==> config.mk <==
export PLATFORM = ihp-sg13g2
export DESIGN_NAME = elastic_pipe_register_flat
export DESIGN_NICKNAME = d
export VERILOG_FILES = /design/src/rtl/pipe_pkg.sv /design/src/rtl/elastic_pipe_register_if.sv /design/src/rtl/elastic_pipe_stage.sv /design/src/rtl/elastic_pipe_register.sv /design/src/flat_wrapper.sv
export SDC_FILE = /design/constraint.sdc
export NUM_CORES = 1
export LEC_CHECK = 0
export BUFFER_PORTS_ARGS = -buffer_cell sg13g2_buf_1
export CAP_MARGIN = 20
export CELL_PAD_IN_SITES_DETAIL_PLACEMENT = 1
export CELL_PAD_IN_SITES_GLOBAL_PLACEMENT = 1
export CORE_ASPECT_RATIO = 0.8
export CORE_UTILIZATION = 47
export CTS_BUF_LIST = sg13g2_buf_16
export DETAILED_ROUTE_END_ITERATION = 16
export PLACE_DENSITY_LB_ADDON = 0.1
export SLEW_MARGIN = 20
export SYNTH_ARGS = -nofsm -noshare
export SYNTH_HDL_FRONTEND = slang
export SYNTH_HIERARCHICAL = 1
export SYNTH_SLANG_ARGS = --single-unit
export TNS_END_PERCENT = 10
==> constraint.sdc <==
create_clock -name clk -period 1.7 [get_ports clk]
set_clock_uncertainty 0.2 [all_clocks]
set_input_delay 0.17 -clock clk [delete_from_list [all_inputs] [get_ports clk]]
set_output_delay 0.17 -clock clk [all_outputs]
set_load 0.03 [all_outputs]
==> src/rtl/pipe_pkg.sv <==
// ============================================================================
// Module      : pipe_pkg
// Description : Shared helpers for the elastic pipeline register.
// Revision    : 1.0 - initial release
// ============================================================================
`default_nettype none

package pipe_pkg;

  // Counter width that can represent every value from 0 to depth.
  function automatic int cnt_width(input int depth);
    return $clog2(depth + 1);
  endfunction

endpackage

`default_nettype wire

==> src/rtl/elastic_pipe_register_if.sv <==
// ============================================================================
// Module      : elastic_pipe_register_if
// Description : Upstream and downstream valid/ready handshake bundle.
// Revision    : 1.0 - initial release
// ============================================================================
`default_nettype none

interface elastic_pipe_register_if #(
  parameter int WIDTH = 32
);
  logic             in_valid;
  logic             in_ready;
  logic [WIDTH-1:0] in_data;
  logic             out_valid;
  logic             out_ready;
  logic [WIDTH-1:0] out_data;

  modport master (
    output in_valid, in_data, out_ready,
    input  in_ready, out_valid, out_data
  );

  modport slave (
    input  in_valid, in_data, out_ready,
    output in_ready, out_valid, out_data
  );
endinterface

`default_nettype wire

==> src/rtl/elastic_pipe_stage.sv <==
// ============================================================================
// Module      : elastic_pipe_stage
// Description : One data/valid register stage with its link in the ready chain.
// Revision    : 1.0 - initial release
// ============================================================================
`default_nettype none

module elastic_pipe_stage #(
  parameter int WIDTH = 32
) (
  input  wire logic             clk,
  input  wire logic             rst,
  input  wire logic             flush,
  input  wire logic             en,
  input  wire logic [WIDTH-1:0] rst_value,
  input  wire logic             src_valid,
  input  wire logic [WIDTH-1:0] src_data,
  input  wire logic             rdy_in,
  output logic                  valid_q,
  output logic [WIDTH-1:0]      data_q,
  output logic                  rdy_out
);

  logic             r_valid;
  logic [WIDTH-1:0] r_data;

  // An empty stage can always absorb, which is what collapses bubbles.
  assign rdy_out = !r_valid | rdy_in;
  assign valid_q = r_valid;
  assign data_q  = r_data;

  always_ff @(posedge clk) begin
    if (rst || flush) begin
      r_valid <= 1'b0;
      r_data  <= rst_value;
    end else if (en && rdy_out) begin
      r_valid <= src_valid;
      r_data  <= src_data;
    end
  end

endmodule

`default_nettype wire

==> src/rtl/elastic_pipe_register.sv <==
// ============================================================================
// Module      : elastic_pipe_register
// Description : DEPTH-stage elastic register chain with occupancy count.
// Revision    : 1.0 - initial release
// ============================================================================
`default_nettype none

module elastic_pipe_register
  import pipe_pkg::*;
#(
  parameter  int WIDTH = 32,
  parameter  int DEPTH = 3,
  localparam int CNT_W = cnt_width(DEPTH)
) (
  input  wire logic             clk,
  input  wire logic             rst,
  input  wire logic             flush,
  input  wire logic             en,
  input  wire logic [WIDTH-1:0] rst_value,
  elastic_pipe_register_if.slave bus,
  output logic [CNT_W-1:0]      occupancy
);

  localparam logic [CNT_W-1:0] c_one = CNT_W'(1);

  if (DEPTH < 1) begin : g_depth_check
    $error("elastic_pipe_register: DEPTH must be >= 1");
  end

  for (genvar gi = 0; gi < DEPTH; gi++) begin : g_stage
    logic             w_src_valid;
    logic [WIDTH-1:0] w_src_data;
    logic             w_rdy_in;
    logic             w_valid_q;
    logic [WIDTH-1:0] w_data_q;
    logic             w_rdy_out;

    if (gi == 0) begin : g_head
      assign w_src_valid = bus.in_valid;
      assign w_src_data  = bus.in_data;
    end else begin : g_body
      assign w_src_valid = g_stage[gi-1].w_valid_q;
      assign w_src_data  = g_stage[gi-1].w_data_q;
    end

    if (gi == DEPTH - 1) begin : g_tail
      assign w_rdy_in = bus.out_ready;
    end else begin : g_mid
      assign w_rdy_in = g_stage[gi+1].w_rdy_out;
    end

    elastic_pipe_stage #(
      .WIDTH (WIDTH)
    ) u_stage (
      .clk       (clk),
      .rst       (rst),
      .flush     (flush),
      .en        (en),
      .rst_value (rst_value),
      .src_valid (w_src_valid),
      .src_data  (w_src_data),
      .rdy_in    (w_rdy_in),
      .valid_q   (w_valid_q),
      .data_q    (w_data_q),
      .rdy_out   (w_rdy_out)
    );
  end

  logic             w_in_fire;
  logic             w_out_fire;
  logic [CNT_W-1:0] r_occ;

  assign bus.in_ready  = en & g_stage[0].w_rdy_out;
  assign bus.out_valid = en & g_stage[DEPTH-1].w_valid_q;
  assign bus.out_data  = g_stage[DEPTH-1].w_data_q;
  assign w_in_fire     = bus.in_valid & bus.in_ready;
  assign w_out_fire    = bus.out_valid & bus.out_ready;
  assign occupancy     = r_occ;

  // Both fires carry en, so a frozen chain leaves the count alone.
  always_ff @(posedge clk) begin
    if (rst || flush) begin
      r_occ <= '0;
    end else begin
      case ({w_in_fire, w_out_fire})
        2'b10:   r_occ <= r_occ + c_one;
        2'b01:   r_occ <= r_occ - c_one;
        default: r_occ <= r_occ;
      endcase
    end
  end

endmodule

`default_nettype wire
==> src/flat_wrapper.sv <==
// flat-port wrapper written by rule: the top's interface ports become plain ports
module elastic_pipe_register_flat import pipe_pkg::*;
#(
  parameter  int WIDTH = 32,
  parameter  int DEPTH = 3,
  localparam int CNT_W = cnt_width(DEPTH)
)
  (clk, rst, flush, en, rst_value, occupancy, bus_in_valid, bus_in_data, bus_out_ready, bus_in_ready, bus_out_valid, bus_out_data);
  elastic_pipe_register_if #(.WIDTH(WIDTH)) bus_i ();
  input  wire logic clk;
  input  wire logic rst;
  input  wire logic flush;
  input  wire logic en;
  input  wire logic [WIDTH-1:0] rst_value;
  output logic [CNT_W-1:0] occupancy;
  input wire logic [$bits(bus_i.in_valid)-1:0] bus_in_valid;
  input wire logic [$bits(bus_i.in_data)-1:0] bus_in_data;
  input wire logic [$bits(bus_i.out_ready)-1:0] bus_out_ready;
  output wire logic [$bits(bus_i.in_ready)-1:0] bus_in_ready;
  output wire logic [$bits(bus_i.out_valid)-1:0] bus_out_valid;
  output wire logic [$bits(bus_i.out_data)-1:0] bus_out_data;
  assign bus_i.in_valid = bus_in_valid;
  assign bus_i.in_data = bus_in_data;
  assign bus_i.out_ready = bus_out_ready;
  assign bus_in_ready = bus_i.in_ready;
  assign bus_out_valid = bus_i.out_valid;
  assign bus_out_data = bus_i.out_data;
  elastic_pipe_register #(.WIDTH(WIDTH), .DEPTH(DEPTH)) u_core (.clk(clk), .rst(rst), .flush(flush), .en(en), .rst_value(rst_value), .bus(bus_i), .occupancy(occupancy));
endmodule
=== Word level (Yosys, flattened, before mapping) ===
Cells that the tools add are included.
W data, S select, Z words.

* Reductions and logical operators: 11
* Eq/ne operators: 2
* Add/sub/neg operators: 2
* Bitwise operators: 7
* Multiplexer cells: 7

{| class="wikitable"
|+ Operators with widths
! kind !! count
|-
| $mux W32 || 6
|-
| $reduce_bool A2 Y1 || 4
|-
| $and A1 B1 Y1 || 4
|-
| $pmux W2 S2 || 1
|-
| $logic_and A1 B1 Y1 || 3
|-
| $logic_not A1 Y1 || 3
|-
| $or A1 B1 Y1 || 3
|-
| $add A2 B1 Y2 const B || 1
|-
| $eq A2 B1 Y1 const B || 1
|-
| $eq A2 B2 Y1 const B || 1
|-
| $sub A2 B1 Y2 const B || 1
|-
| $logic_or A1 B1 Y1 || 1
|}

* Bits of input ports: 70
* Flip-flop bits (word level): 101
* Logic and storage cells: 36
* Output and inout bits: 36

=== Longest topological paths before layout ===
Gate-level depths: netlist of the first run.

* Word-level depth: 8
* Mapped depth: 7

=== Hierarchy ===
The synthesis of the first run kept the hierarchy.

{| class="wikitable"
|+ Modules (own cells, without submodules)
! module !! area an instance (um^2) !! instances !! cells an instance
|-
| elastic_pipe_stage || 2979.2 || 3 || 112
|-
| elastic_pipe_register || 250.4 || 1 || 17
|}

=== Worst setup path after synthesis of the first run ===
No wires, ideal clock.

* Path type: register to register
* Start point: register u_core.g_stage[2].u_stage.r_valid
* End point: register u_core.g_stage[0].u_stage.r_data[0]
* Path buffers: 1
* Path slack: 0.353 ns
* Arrival: 1.025 ns
* Data required time: 1.378 ns
* Clock period less this slack: 1.347 ns
* Setup time: 0.122 ns
* Cell stages (with the launch flop): 7
* Path through: dfrbpq_1 > nand2b_1 > nand2b_1 > nand2b_1 > a21oi_2 > buf_8 > mux2_1

* Longest elaborated chain between the ends: 6

{| class="wikitable"
|+ Ends and longest elaborated chain
! element !! RTL line !! source
|-
| start, declared || elastic_pipe_stage.sv:24 || <nowiki>logic r_valid;</nowiki>
|-
| start signal, assigned || elastic_pipe_stage.sv:37 || <nowiki>r_valid <= src_valid;</nowiki>
|-
| $logic_not A1 Y1 || elastic_pipe_stage.sv:28 || <nowiki>assign rdy_out = !r_valid | rdy_in;</nowiki>
|-
| $or A1 B1 Y1 || elastic_pipe_stage.sv:28 ||
|-
| named net u_core.g_stage[1].w_rdy_in || elastic_pipe_register.sv:33 || <nowiki>logic w_rdy_in;</nowiki>
|-
| $or A1 B1 Y1 || elastic_pipe_stage.sv:28 ||
|-
| named net u_core.g_stage[0].w_rdy_in || elastic_pipe_register.sv:33 ||
|-
| $or A1 B1 Y1 || elastic_pipe_stage.sv:28 ||
|-
| named net u_core.g_stage[0].w_rdy_out || elastic_pipe_register.sv:36 || <nowiki>logic w_rdy_out;</nowiki>
|-
| $logic_and A1 B1 Y1 || elastic_pipe_stage.sv:36 || <nowiki>end else if (en && rdy_out) begin</nowiki>
|-
| $reduce_bool A2 Y1 (no source line) || n/a ||
|-
| end signal, assigned || elastic_pipe_stage.sv:35 || <nowiki>r_data <= rst_value;</nowiki>
|-
| end signal, assigned || elastic_pipe_stage.sv:38 || <nowiki>r_data <= src_data;</nowiki>
|-
| end, declared || elastic_pipe_stage.sv:25 || <nowiki>logic [WIDTH-1:0] r_data;</nowiki>
|}

The timed path passes the listed nets, and every way through them passes these cells.
A chain may end at the register's enable or synchronous reset.

=== Worst setup path after layout of the first run ===
* Start point: input port flush
* End point: register u_core.g_stage[2].u_stage.r_data[12]

* Longest elaborated chain between the ends: 2
* Elaborated cells on any way between the ends: 3

{| class="wikitable"
|+ Ends and longest elaborated chain
! element !! RTL line !! source
|-
| start, declared || flat_wrapper.sv:12 || <nowiki>input wire logic flush;</nowiki>
|-
| $logic_or A1 B1 Y1 (*) || elastic_pipe_stage.sv:33 || <nowiki>if (rst || flush) begin</nowiki>
|-
| $mux W32 / $reduce_bool A2 Y1 (equally long branches) || n/a ||
|-
| end signal, assigned || elastic_pipe_stage.sv:35 ||
|-
| end signal, assigned || elastic_pipe_stage.sv:38 ||
|-
| end, declared || elastic_pipe_stage.sv:25 ||
|}

Every way passes the cells marked *; elsewhere a longest branch is shown, timed or not.

==> flow_summary.toml, run 1 <==
[hold_path]
hold_path.class = "in -> reg"

[floorplan]
pin_count = 106
die_x_um = 191
die_h_um = 160
start_util_pct = 48.7
tapCellCount = 0
dieArea_um2 = 30600
coreArea_um2 = 18900
row_count = 32

[logic_synthesis]
ys_warn_count = 7
ys_types = 19
synthSimpleGateAreaFrac_pct = 1.99
yosys-mux-area-fraction_pct = 37.9
seq_area_frac_synth_pct = 53.9
syn_avg_cell_area_um2 = 26.0
synth_compound_area_share_pct = 1.05
syn_area_um2 = 9190
yosys_register_bits = 101
syn_inst = 353
synthXorXnorAreaFrac_pct = 0.316
synth_comb_area_leader = "multiplexers"

[worst_setup_path]
crit_chain = "dlygate4sd3_1 > buf_1 > or2_1 > buf_2 > buf_1 > mux2_1 > mux2_1"
slowest_delay_ns = 0.34
cp.required_ns = 1.60
path_delay_family = "buffers and inverters"
critPathKind = "in -> reg"
crit_path_start_kind = "primary input"
critPathBufInv = 4
path_max_fanout = 8
cp.arrival_ns = 1.48
crit_slowest_cell = "dlygate4sd3_1"
end_kind = "flip-flop"
r2r_setup_slack_ns = 0.13

[drt]
routed-wl-metal3_um = 7450
wire_per_inst_um = 27.1
wl_metal4_um = 41
drcViolationCount = 0
drtIter0Drc = 87
vias = 3084
top_layer_used = "Metal4"
first_pass_iters = 4
wirelength_um = 16300
vias_per_cell = 5.13
postRouteAntennaNets = 0
metal2_length_um = 8790

[cts]
clock_sink_count = 101
cts_root_buf = "buf_16"
clk_path_buf_depth = 2
cts-buffers-inserted = 17
clock_latency_ns = 0.21
htreeDepth = 4
cts_tree = "done"
clk_pin_slew_worst_paths_ns = 0.02

[sta]
drv_slew = 0
finalCritPeriodShare_pct = 92.9
setup_viol_count_final = 0
timing_hold_violations_final = 0
worst_slew_pin_slew_ns = 0.345
slew_headroom_pct = 86.2
rsz0062_at_grt = "no"
fin_crit_ns = 1.58
tns_ns = 0
fmax_mhz = 633
drv_fanout = 1

[place]
gp_congestion = 0.514
dpl.hpwl_um = 12900
dp_cells = 568
numPortBuffers = 105

[power_and_ir_drop]
power.share.sequential_pct = 55.8
p_per_area_nw_per_um2 = 549
power_mw = 6.32
p_clk_share_pct = 34.4
ir_drop_mv = 6.21
sw_frac_of_total_pct = 17.1
p_int_mw = 5.23
p_switching_mw = 1.08
p_comb_share_pct = 9.8
p_leak_nw = 490

[outcome]
failed_checks = "fanout limit"
status = "finished with violations"

[layout]
layoutNonFillerInstCount = 601
syn2layout_area_growth_pct = 25.2
nets = 662
antenna_cells = 0
fillers = 1124
drive_gt1_share_pct = 6.66

[grt]
antenna_found_initial = 0
grt_pass1_wl_um = 25600
grt_start_max_net_pins = 17
grt_pass1_vias = 3620
grt_overflow = 0
grt_use_total_pct = 7.40

[job]
max_cap_viol_count = 0
[power by group through the flow]
stage	clock network [mW]	registers [mW]	logic (mW)
3_5_place_dp	0	3.55	0.616
2_1_floorplan	0	3.60	0.387
6_report	2.17	3.52	0.619
4_1_cts	2.21	3.53	0.625
5_1_grt	2.31	3.54	0.680
3_3_place_gp	0	3.54	0.606
[area by class of cell]
type                    count  area (um2)  area share (%)
flip-flops and latches    101        4950            43.0
multi-input cells         221        3790            33.0
clock buffers              17         771            6.70
inverters                   6        32.7           0.284
repair buffers            144        1160            10.1
tie cells                 101         733            6.37
clock inverters            11        59.9           0.521
[path summary, 6_finish.rpt]
check                                            from                              endpoint  cells after the start
setup reg to reg    u_core/g_stage[2].u_stage/valid_q  u_core/g_stage[0].u_stage/data_q[28]                      7
setup / recovery                                flush  u_core/g_stage[2].u_stage/data_q[12]                      7
hold reg to reg   u_core/g_stage[2].u_stage/data_q[9]   u_core/g_stage[2].u_stage/data_q[9]                      1
hold / removal                           bus_in_valid     u_core/g_stage[0].u_stage/valid_q                      3
[worst min-delay path, cell delays in order]
cell and delay (ns):
buf_1 0.07, nor2_1 0.07, a221oi_1 0.08
[sequential cells by signal, summed over array words and instances, names as in the netlist]
name,cells
u_core/g_stage.u_stage/valid_q,3
u_core/occupancy,2
u_core/g_stage.u_stage/data_q,96
[through the flow]
stage               cell area (um2)  utilization (%)  hold WS [ns]  setup slack [ns]
finish                        11500             61.0        0.0162             0.121
global route                  11500             61.0        0.0224            0.0160
CTS                           11500             60.8       0.00330            0.0209
detailed placement            10600             56.2         0.110            0.0753
global placement              10600             56.2         0.102             0.167
floorplan                      9890                -        0.0893             0.353
[cell usage in the layout (no fill, tap or decap)]
cell type | synthesis | final
buf_4 | 12 | 2
inv_1 | 6 | 17
nor2_1 | 4 | 4
buf_16 | 0 | 17
dfrbpq_1 | 101 | 101
buf_2 | 0 | 12
or2_1 | 3 | 2
buf_1 | 0 | 124
buf_8 | 9 | 4
or3_1 | 1 | 1
nand2b_1 | 5 | 5
nand3_1 | 2 | 2
and2_1 | 3 | 3
a221oi_1 | 3 | 3
xnor2_1 | 1 | 1
a21oi_2 | 3 | 3
xor2_1 | 1 | 1
dlygate4sd3_1 | 0 | 2
a21oi_1 | 1 | 1
mux2_1 | 192 | 192
and3_2 | 1 | 1
tiehi | 4 | 101
nand4_1 | 1 | 1
or2_2 | 0 | 1
[what timing repair did]
item / in CTS / in global routing
setup buffers: 0 / 3
gates resized for setup: 0 / 2
endpoints found under the hold margin: 1 / 0
endpoints found under the setup margin: 0 / 25
hold buffers: 2 / 0
[metal layers]
metal   GRT usage (%)  vias to the layer above
Metal1              -                     1742
Metal5              0                        -
Metal4              0                        0
Metal2           17.8                     1338
Metal3           12.3                        4
[cell usage after synthesis, drive strengths merged]
cell type	n	share of area [%]
and3	1	0.14
mux2	192	38
nor2	4	0.32
nand3	2	0.20
or3	1	0.14
or2	3	0.30
xnor2	1	0.16
a221oi	3	0.47
nand2b	5	0.49
dfrbpq	101	54
inv	6	0.36
tiehi	4	0.32
a21oi	4	0.57
xor2	1	0.16
and2	3	0.30
nand4	1	0.12
buf	21	4.2
[cells by family after synthesis]
kind of cell / Yosys count
XOR/XNOR: 2
AO/OA/AOI/OAI: 7
multiplexers: 192
flip-flops: 101
AND/OR/NAND/NOR: 20
buffers and inverters: 27
other: 4
(Power assumes the default switching activity.)
==> run 2, diff against run 1 <==
--- a/config.mk
+++ b/config.mk
@@ -13,6 +13,7 @@
 export CORE_UTILIZATION = 47
 export CTS_BUF_LIST = sg13g2_buf_16
 export DETAILED_ROUTE_END_ITERATION = 16
+export MAX_ROUTING_LAYER = Metal4
 export PLACE_DENSITY_LB_ADDON = 0.1
 export SLEW_MARGIN = 20
 export SYNTH_ARGS = -nofsm -noshare
==> flow_summary.toml, run 2 (same netlist as run 1, synthesis figures left out) <==
[grt]
antenna_found_initial = 0
grt_start_max_net_pins = 17
grt_pass1_wl_um = 25600
grt_pass1_vias = 3648
grt_use_total_pct = 10.2
grt_overflow = 0

[cts]
cts_tree = "done"
clock_latency_ns = 0.21
clk_pin_slew_worst_paths_ns = 0.03
htreeDepth = 4
clock_sink_count = 101
cts_root_buf = "buf_16"
clk_path_buf_depth = 2
cts-buffers-inserted = 17

[floorplan]
dieArea_um2 = 30600
tapCellCount = 0
die_x_um = 191
pin_count = 106
start_util_pct = 48.7
row_count = 32
die_h_um = 160
coreArea_um2 = 18900

[sta]
fin_ws_ns = 0.119
drv_fanout = 1
tns_ns = 0
setup_viol_count_final = 0
rsz0062_at_grt = "no"
finalCritPeriodShare_pct = 93.0
slew_headroom_pct = 86.4
drv_slew = 0
fin_crit_ns = 1.58
fmax_mhz = 633
timing_hold_violations_final = 0
worst_slew_pin_slew_ns = 0.341

[drt]
top_layer_used = "Metal4"
metal2_length_um = 8760
postRouteAntennaNets = 0
vias_per_cell = 5.14
drtIter0Drc = 87
routed-wl-metal3_um = 7490
vias = 3092
first_pass_iters = 4
drcViolationCount = 0
wl_metal4_um = 47
wirelength_um = 16300
wire_per_inst_um = 27.1

[hold_path]
hold_path.class = "in -> reg"

[power_and_ir_drop]
p_clk_share_pct = 34.4
p_switching_mw = 1.08
sw_frac_of_total_pct = 17.1
power.share.sequential_pct = 55.8
p_per_area_nw_per_um2 = 549
p_comb_share_pct = 9.8
ir_drop_mv = 6.21
p_int_mw = 5.23
p_leak_nw = 490

[layout]
layout_common_cells = "mux2_1, buf_1, dfrbpq_1, tiehi"
drive_gt1_share_pct = 6.66
syn2layout_area_growth_pct = 25.1
layoutNonFillerInstCount = 601
final_common_cell = "mux2_1"
largest_register_ffs = 96
nets = 662
antenna_cells = 0

[worst_setup_path]
end_kind = "flip-flop"
cp-endpoint = "u_core/g_stage[2].u_stage/data_q[15]"
path_max_fanout = 8
cp.arrival_ns = 1.47
r2r-start = "u_core/g_stage[2].u_stage/valid_q"
cp.required_ns = 1.59
critPathKind = "in -> reg"
startpoint = "flush"
crit_path_start_kind = "primary input"
r2r_end = "u_core/g_stage[0].u_stage/data_q[28]"
r2r_setup_slack_ns = 0.12
worstRegToRegCells = 7

[place]
gp_congestion = 0.639
preCtsSetupSlack_ns = 0.0753
dp_cells = 568
numPortBuffers = 105
dpl.hpwl_um = 12900

[job]
max_cap_viol_count = 0

[outcome]
status = "finished with violations"
failed_checks = "fanout limit"
## run 2: routing by layer
layer | global-route usage [%] | vias up
Metal5 | - | -
Metal4 | 0 | 0
Metal3 | 12.3 | 6
Metal2 | 17.7 | 1343
Metal1 | - | 1743
## run 2: through the flow
stage / power [mW] / hold slack [ns] / area, um2 / util (%)
floorplan: 3.99 / 0.0893 / 9890 / -
global placement: 4.15 / 0.102 / 10600 / 56.2
detailed placement: 4.17 / 0.110 / 10600 / 56.2
CTS: 6.36 / 0.00330 / 11500 / 60.8
global route: 6.53 / 0.0267 / 11500 / 60.9
finish: 6.31 / 0.0195 / 11500 / 60.9
## run 2: repair_timing
item                                   CTS  global route
hold buffers                             2             0
resized for setup                        0             1
setup endpoints to repair                0            26
setup buffers                            0             3
endpoints found under the hold margin    1             0
## run 2: worst min path at each step
stage | from | endpoint | slack (ns) | depth (start not counted)
2_1_floorplan | u_core/g_stage[0].u_stage/valid_q | u_core/g_stage[0].u_stage/valid_q | 0.09 | 2
3_3_place_gp | u_core/occupancy[1] | u_core/occupancy[1] | 0.10 | 2
3_5_place_dp | u_core/g_stage[2].u_stage/data_q[19] | u_core/g_stage[2].u_stage/data_q[19] | 0.11 | 1
4_1_cts | bus_in_valid | u_core/g_stage[0].u_stage/valid_q | 0.003 | 3
5_1_grt | bus_in_valid | u_core/g_stage[0].u_stage/valid_q | 0.03 | 3
6_report | bus_in_valid | u_core/g_stage[0].u_stage/valid_q | 0.02 | 3
## run 2: critical path: stages
cell and delay [ns]:
dlygate4sd3_1 0.35, buf_1 0.09, or2_1 0.13, a21oi_2 0.29
buf_2 0.25, mux2_1 0.19
## run 2: power groups by stage
stage,Clock (mW),Combinational [mW],Sequential [mW]
after floorplan,0,0.387,3.60
after global placement,0,0.606,3.54
after detailed placement,0,0.616,3.55
after CTS,2.21,0.625,3.53
after global routing,2.31,0.680,3.54
final,2.17,0.618,3.52
## run 2: layout make-up
cell class	count	area, um2
clock buffers	17	771
multi-input cells	221	3790
inverters	6	32.7
clock inverters	11	59.9
flip-flops and latches	101	4950
repair buffers	144	1160
fillers	1124	7370
tie cells	101	733
==> run 3, diff against run 2 <==
--- a/config.mk
+++ b/config.mk
@@ -10,6 +10,7 @@
 export CELL_PAD_IN_SITES_DETAIL_PLACEMENT = 1
 export CELL_PAD_IN_SITES_GLOBAL_PLACEMENT = 1
 export CORE_ASPECT_RATIO = 0.8
+export CORE_MARGIN = 20
 export CORE_UTILIZATION = 47
 export CTS_BUF_LIST = sg13g2_buf_16
 export DETAILED_ROUTE_END_ITERATION = 16
==> constraint.sdc (replaced) <==
create_clock -name clk -period 1.7 [get_ports clk]
set_clock_uncertainty 0.2 [all_clocks]
set_input_delay 0.17 -clock clk [delete_from_list [all_inputs] [get_ports clk]]
set_output_delay 0.17 -clock clk [all_outputs]
set_load 0.05 [all_outputs]
==> flow_summary.toml, run 3 (same netlist as run 1, synthesis figures left out) <==
[grt]
grt_pass1_wl_um = 25900
grt_pass1_vias = 3756
antenna_found_initial = 0
grt_overflow = 0
grt_start_max_net_pins = 17
grt_use_total_pct = 9.99

[worst_setup_path]
path_max_fanout = 8
crit_slowest_cell = "dlygate4sd3_1"
slowest_delay_ns = 0.34
cp.arrival_ns = 1.49
crit_path_start_kind = "primary input"
path_delay_family = "buffers and inverters"
cp.required_ns = 1.60
critPathBufInv = 4
crit_chain = "dlygate4sd3_1 > buf_1 > or2_1 > buf_2 > buf_1 > mux2_1 > mux2_1"
critPathKind = "in -> reg"
end_kind = "flip-flop"

[cts]
clock_sink_count = 101
clock_latency_ns = 0.22
htreeDepth = 4
clk_pin_slew_worst_paths_ns = 0.03
cts_root_buf = "buf_16"
cts-buffers-inserted = 17
cts_tree = "done"
clk_path_buf_depth = 2

[layout]
syn2layout_area_growth_pct = 25.5
nets = 664
antenna_cells = 0
layout_common_cells = "mux2_1, buf_1, dfrbpq_1, tiehi"
fillers = 1123
drive_gt1_share_pct = 6.63
final_common_cell = "mux2_1"
largest_register_ffs = 96

[outcome]
status = "finished with violations"
failed_checks = "fanout limit"

[drt]
first_pass_iters = 4
vias_per_cell = 5.29
drtIter0Drc = 70
wirelength_um = 16600
wl_metal4_um = 28
drcViolationCount = 0
metal2_length_um = 9030
wire_per_inst_um = 27.5
postRouteAntennaNets = 0
routed-wl-metal3_um = 7540
vias = 3189

[power_and_ir_drop]
p_per_area_nw_per_um2 = 553
power_mw = 6.38
p_leak_nw = 483
ir_drop_mv = 6.30

[floorplan]
row_count = 32
start_util_pct = 48.7
die_x_um = 196
die_h_um = 165
pin_count = 106
tapCellCount = 0
coreArea_um2 = 18900
dieArea_um2 = 32400

[sta]
finalCritPeriodShare_pct = 93.4
setup_viol_count_final = 0
fin_crit_ns = 1.59
fmax_mhz = 630
rsz0062_at_grt = "no"
drv_slew = 0
drv_fanout = 1
slew_headroom_pct = 89.2
worst_slew_pin_slew_ns = 0.270
tns_ns = 0
timing_hold_violations_final = 0

[hold_path]
hold_path.class = "in -> reg"

[job]
max_cap_viol_count = 0

[place]
numPortBuffers = 105
dpl.hpwl_um = 13300
gp_congestion = 0.637
==> run 3: cell count changes in the layout (fill, tap and decap cells not counted), sizes merged <==
cell  delta
buf      +2
==> run 3: power breakdown <==
part | switching [mW] | internal [mW] | total (mW)
sequential | 0.0798 | 3.44 | 3.52
clock | 0.708 | 1.46 | 2.17
combinational | 0.355 | 0.332 | 0.687
total | 1.14 | 5.24 | 6.38
==> run 3: stage by stage <==
stage                     utilization, %  area, um2  setup slack, ns  std cells  hold WS [ns]
after global routing                61.1      11500           0.0298        603        0.0205
after floorplan                        -       9890            0.353        450        0.0893
after CTS                           61.1      11500           0.0468        603       0.00349
after global placement              56.5      10700           0.0901        573         0.101
after detailed placement            56.5      10700          0.00443        573         0.109
final                               61.1      11500            0.112        603        0.0169
==> run 3: repair_timing <==
item / 4_1_cts / 5_1_grt
resized for setup: 0 / 1
hold endpoints to repair: 2 / 0
hold buffers: 2 / 0
endpoints found under the setup margin: 0 / 8
setup buffers: 0 / 0
==> run 3: tightest hold or removal path: cells and delay by family <==
kind	cells	cell delay (ns)
buf+inv	1	0.08
simple gates	2	0.15
==> run 3: layout make-up <==
class	count	area (um2)	share of cell area (%)
multi-input combinational	221	3790	32.9
tie	101	733	6.36
inverter	6	32.7	0.283
timing repair buffer	146	1200	10.4
sequential	101	4950	42.9
clock buffer	17	771	6.69
clock inverter	11	59.9	0.519
==> run 3: worst paths after layout <==
path	from	end	slack, ns	depth (start not counted)
max reg2reg	u_core/g_stage[2].u_stage/valid_q	u_core/g_stage[0].u_stage/data_q[31]	0.12	7
max	flush	u_core/g_stage[1].u_stage/data_q[14]	0.11	7
min reg2reg	u_core/g_stage[2].u_stage/data_q[21]	u_core/g_stage[2].u_stage/data_q[21]	0.11	1
min	rst	u_core/occupancy[0]	0.02	3
==> run 3: routing by layer <==
metal   track usage (%)  part of all wire (%)
Metal3             11.8                    45
Metal4                0                  0.17
Metal2             17.5                    54
Metal5                -                     0
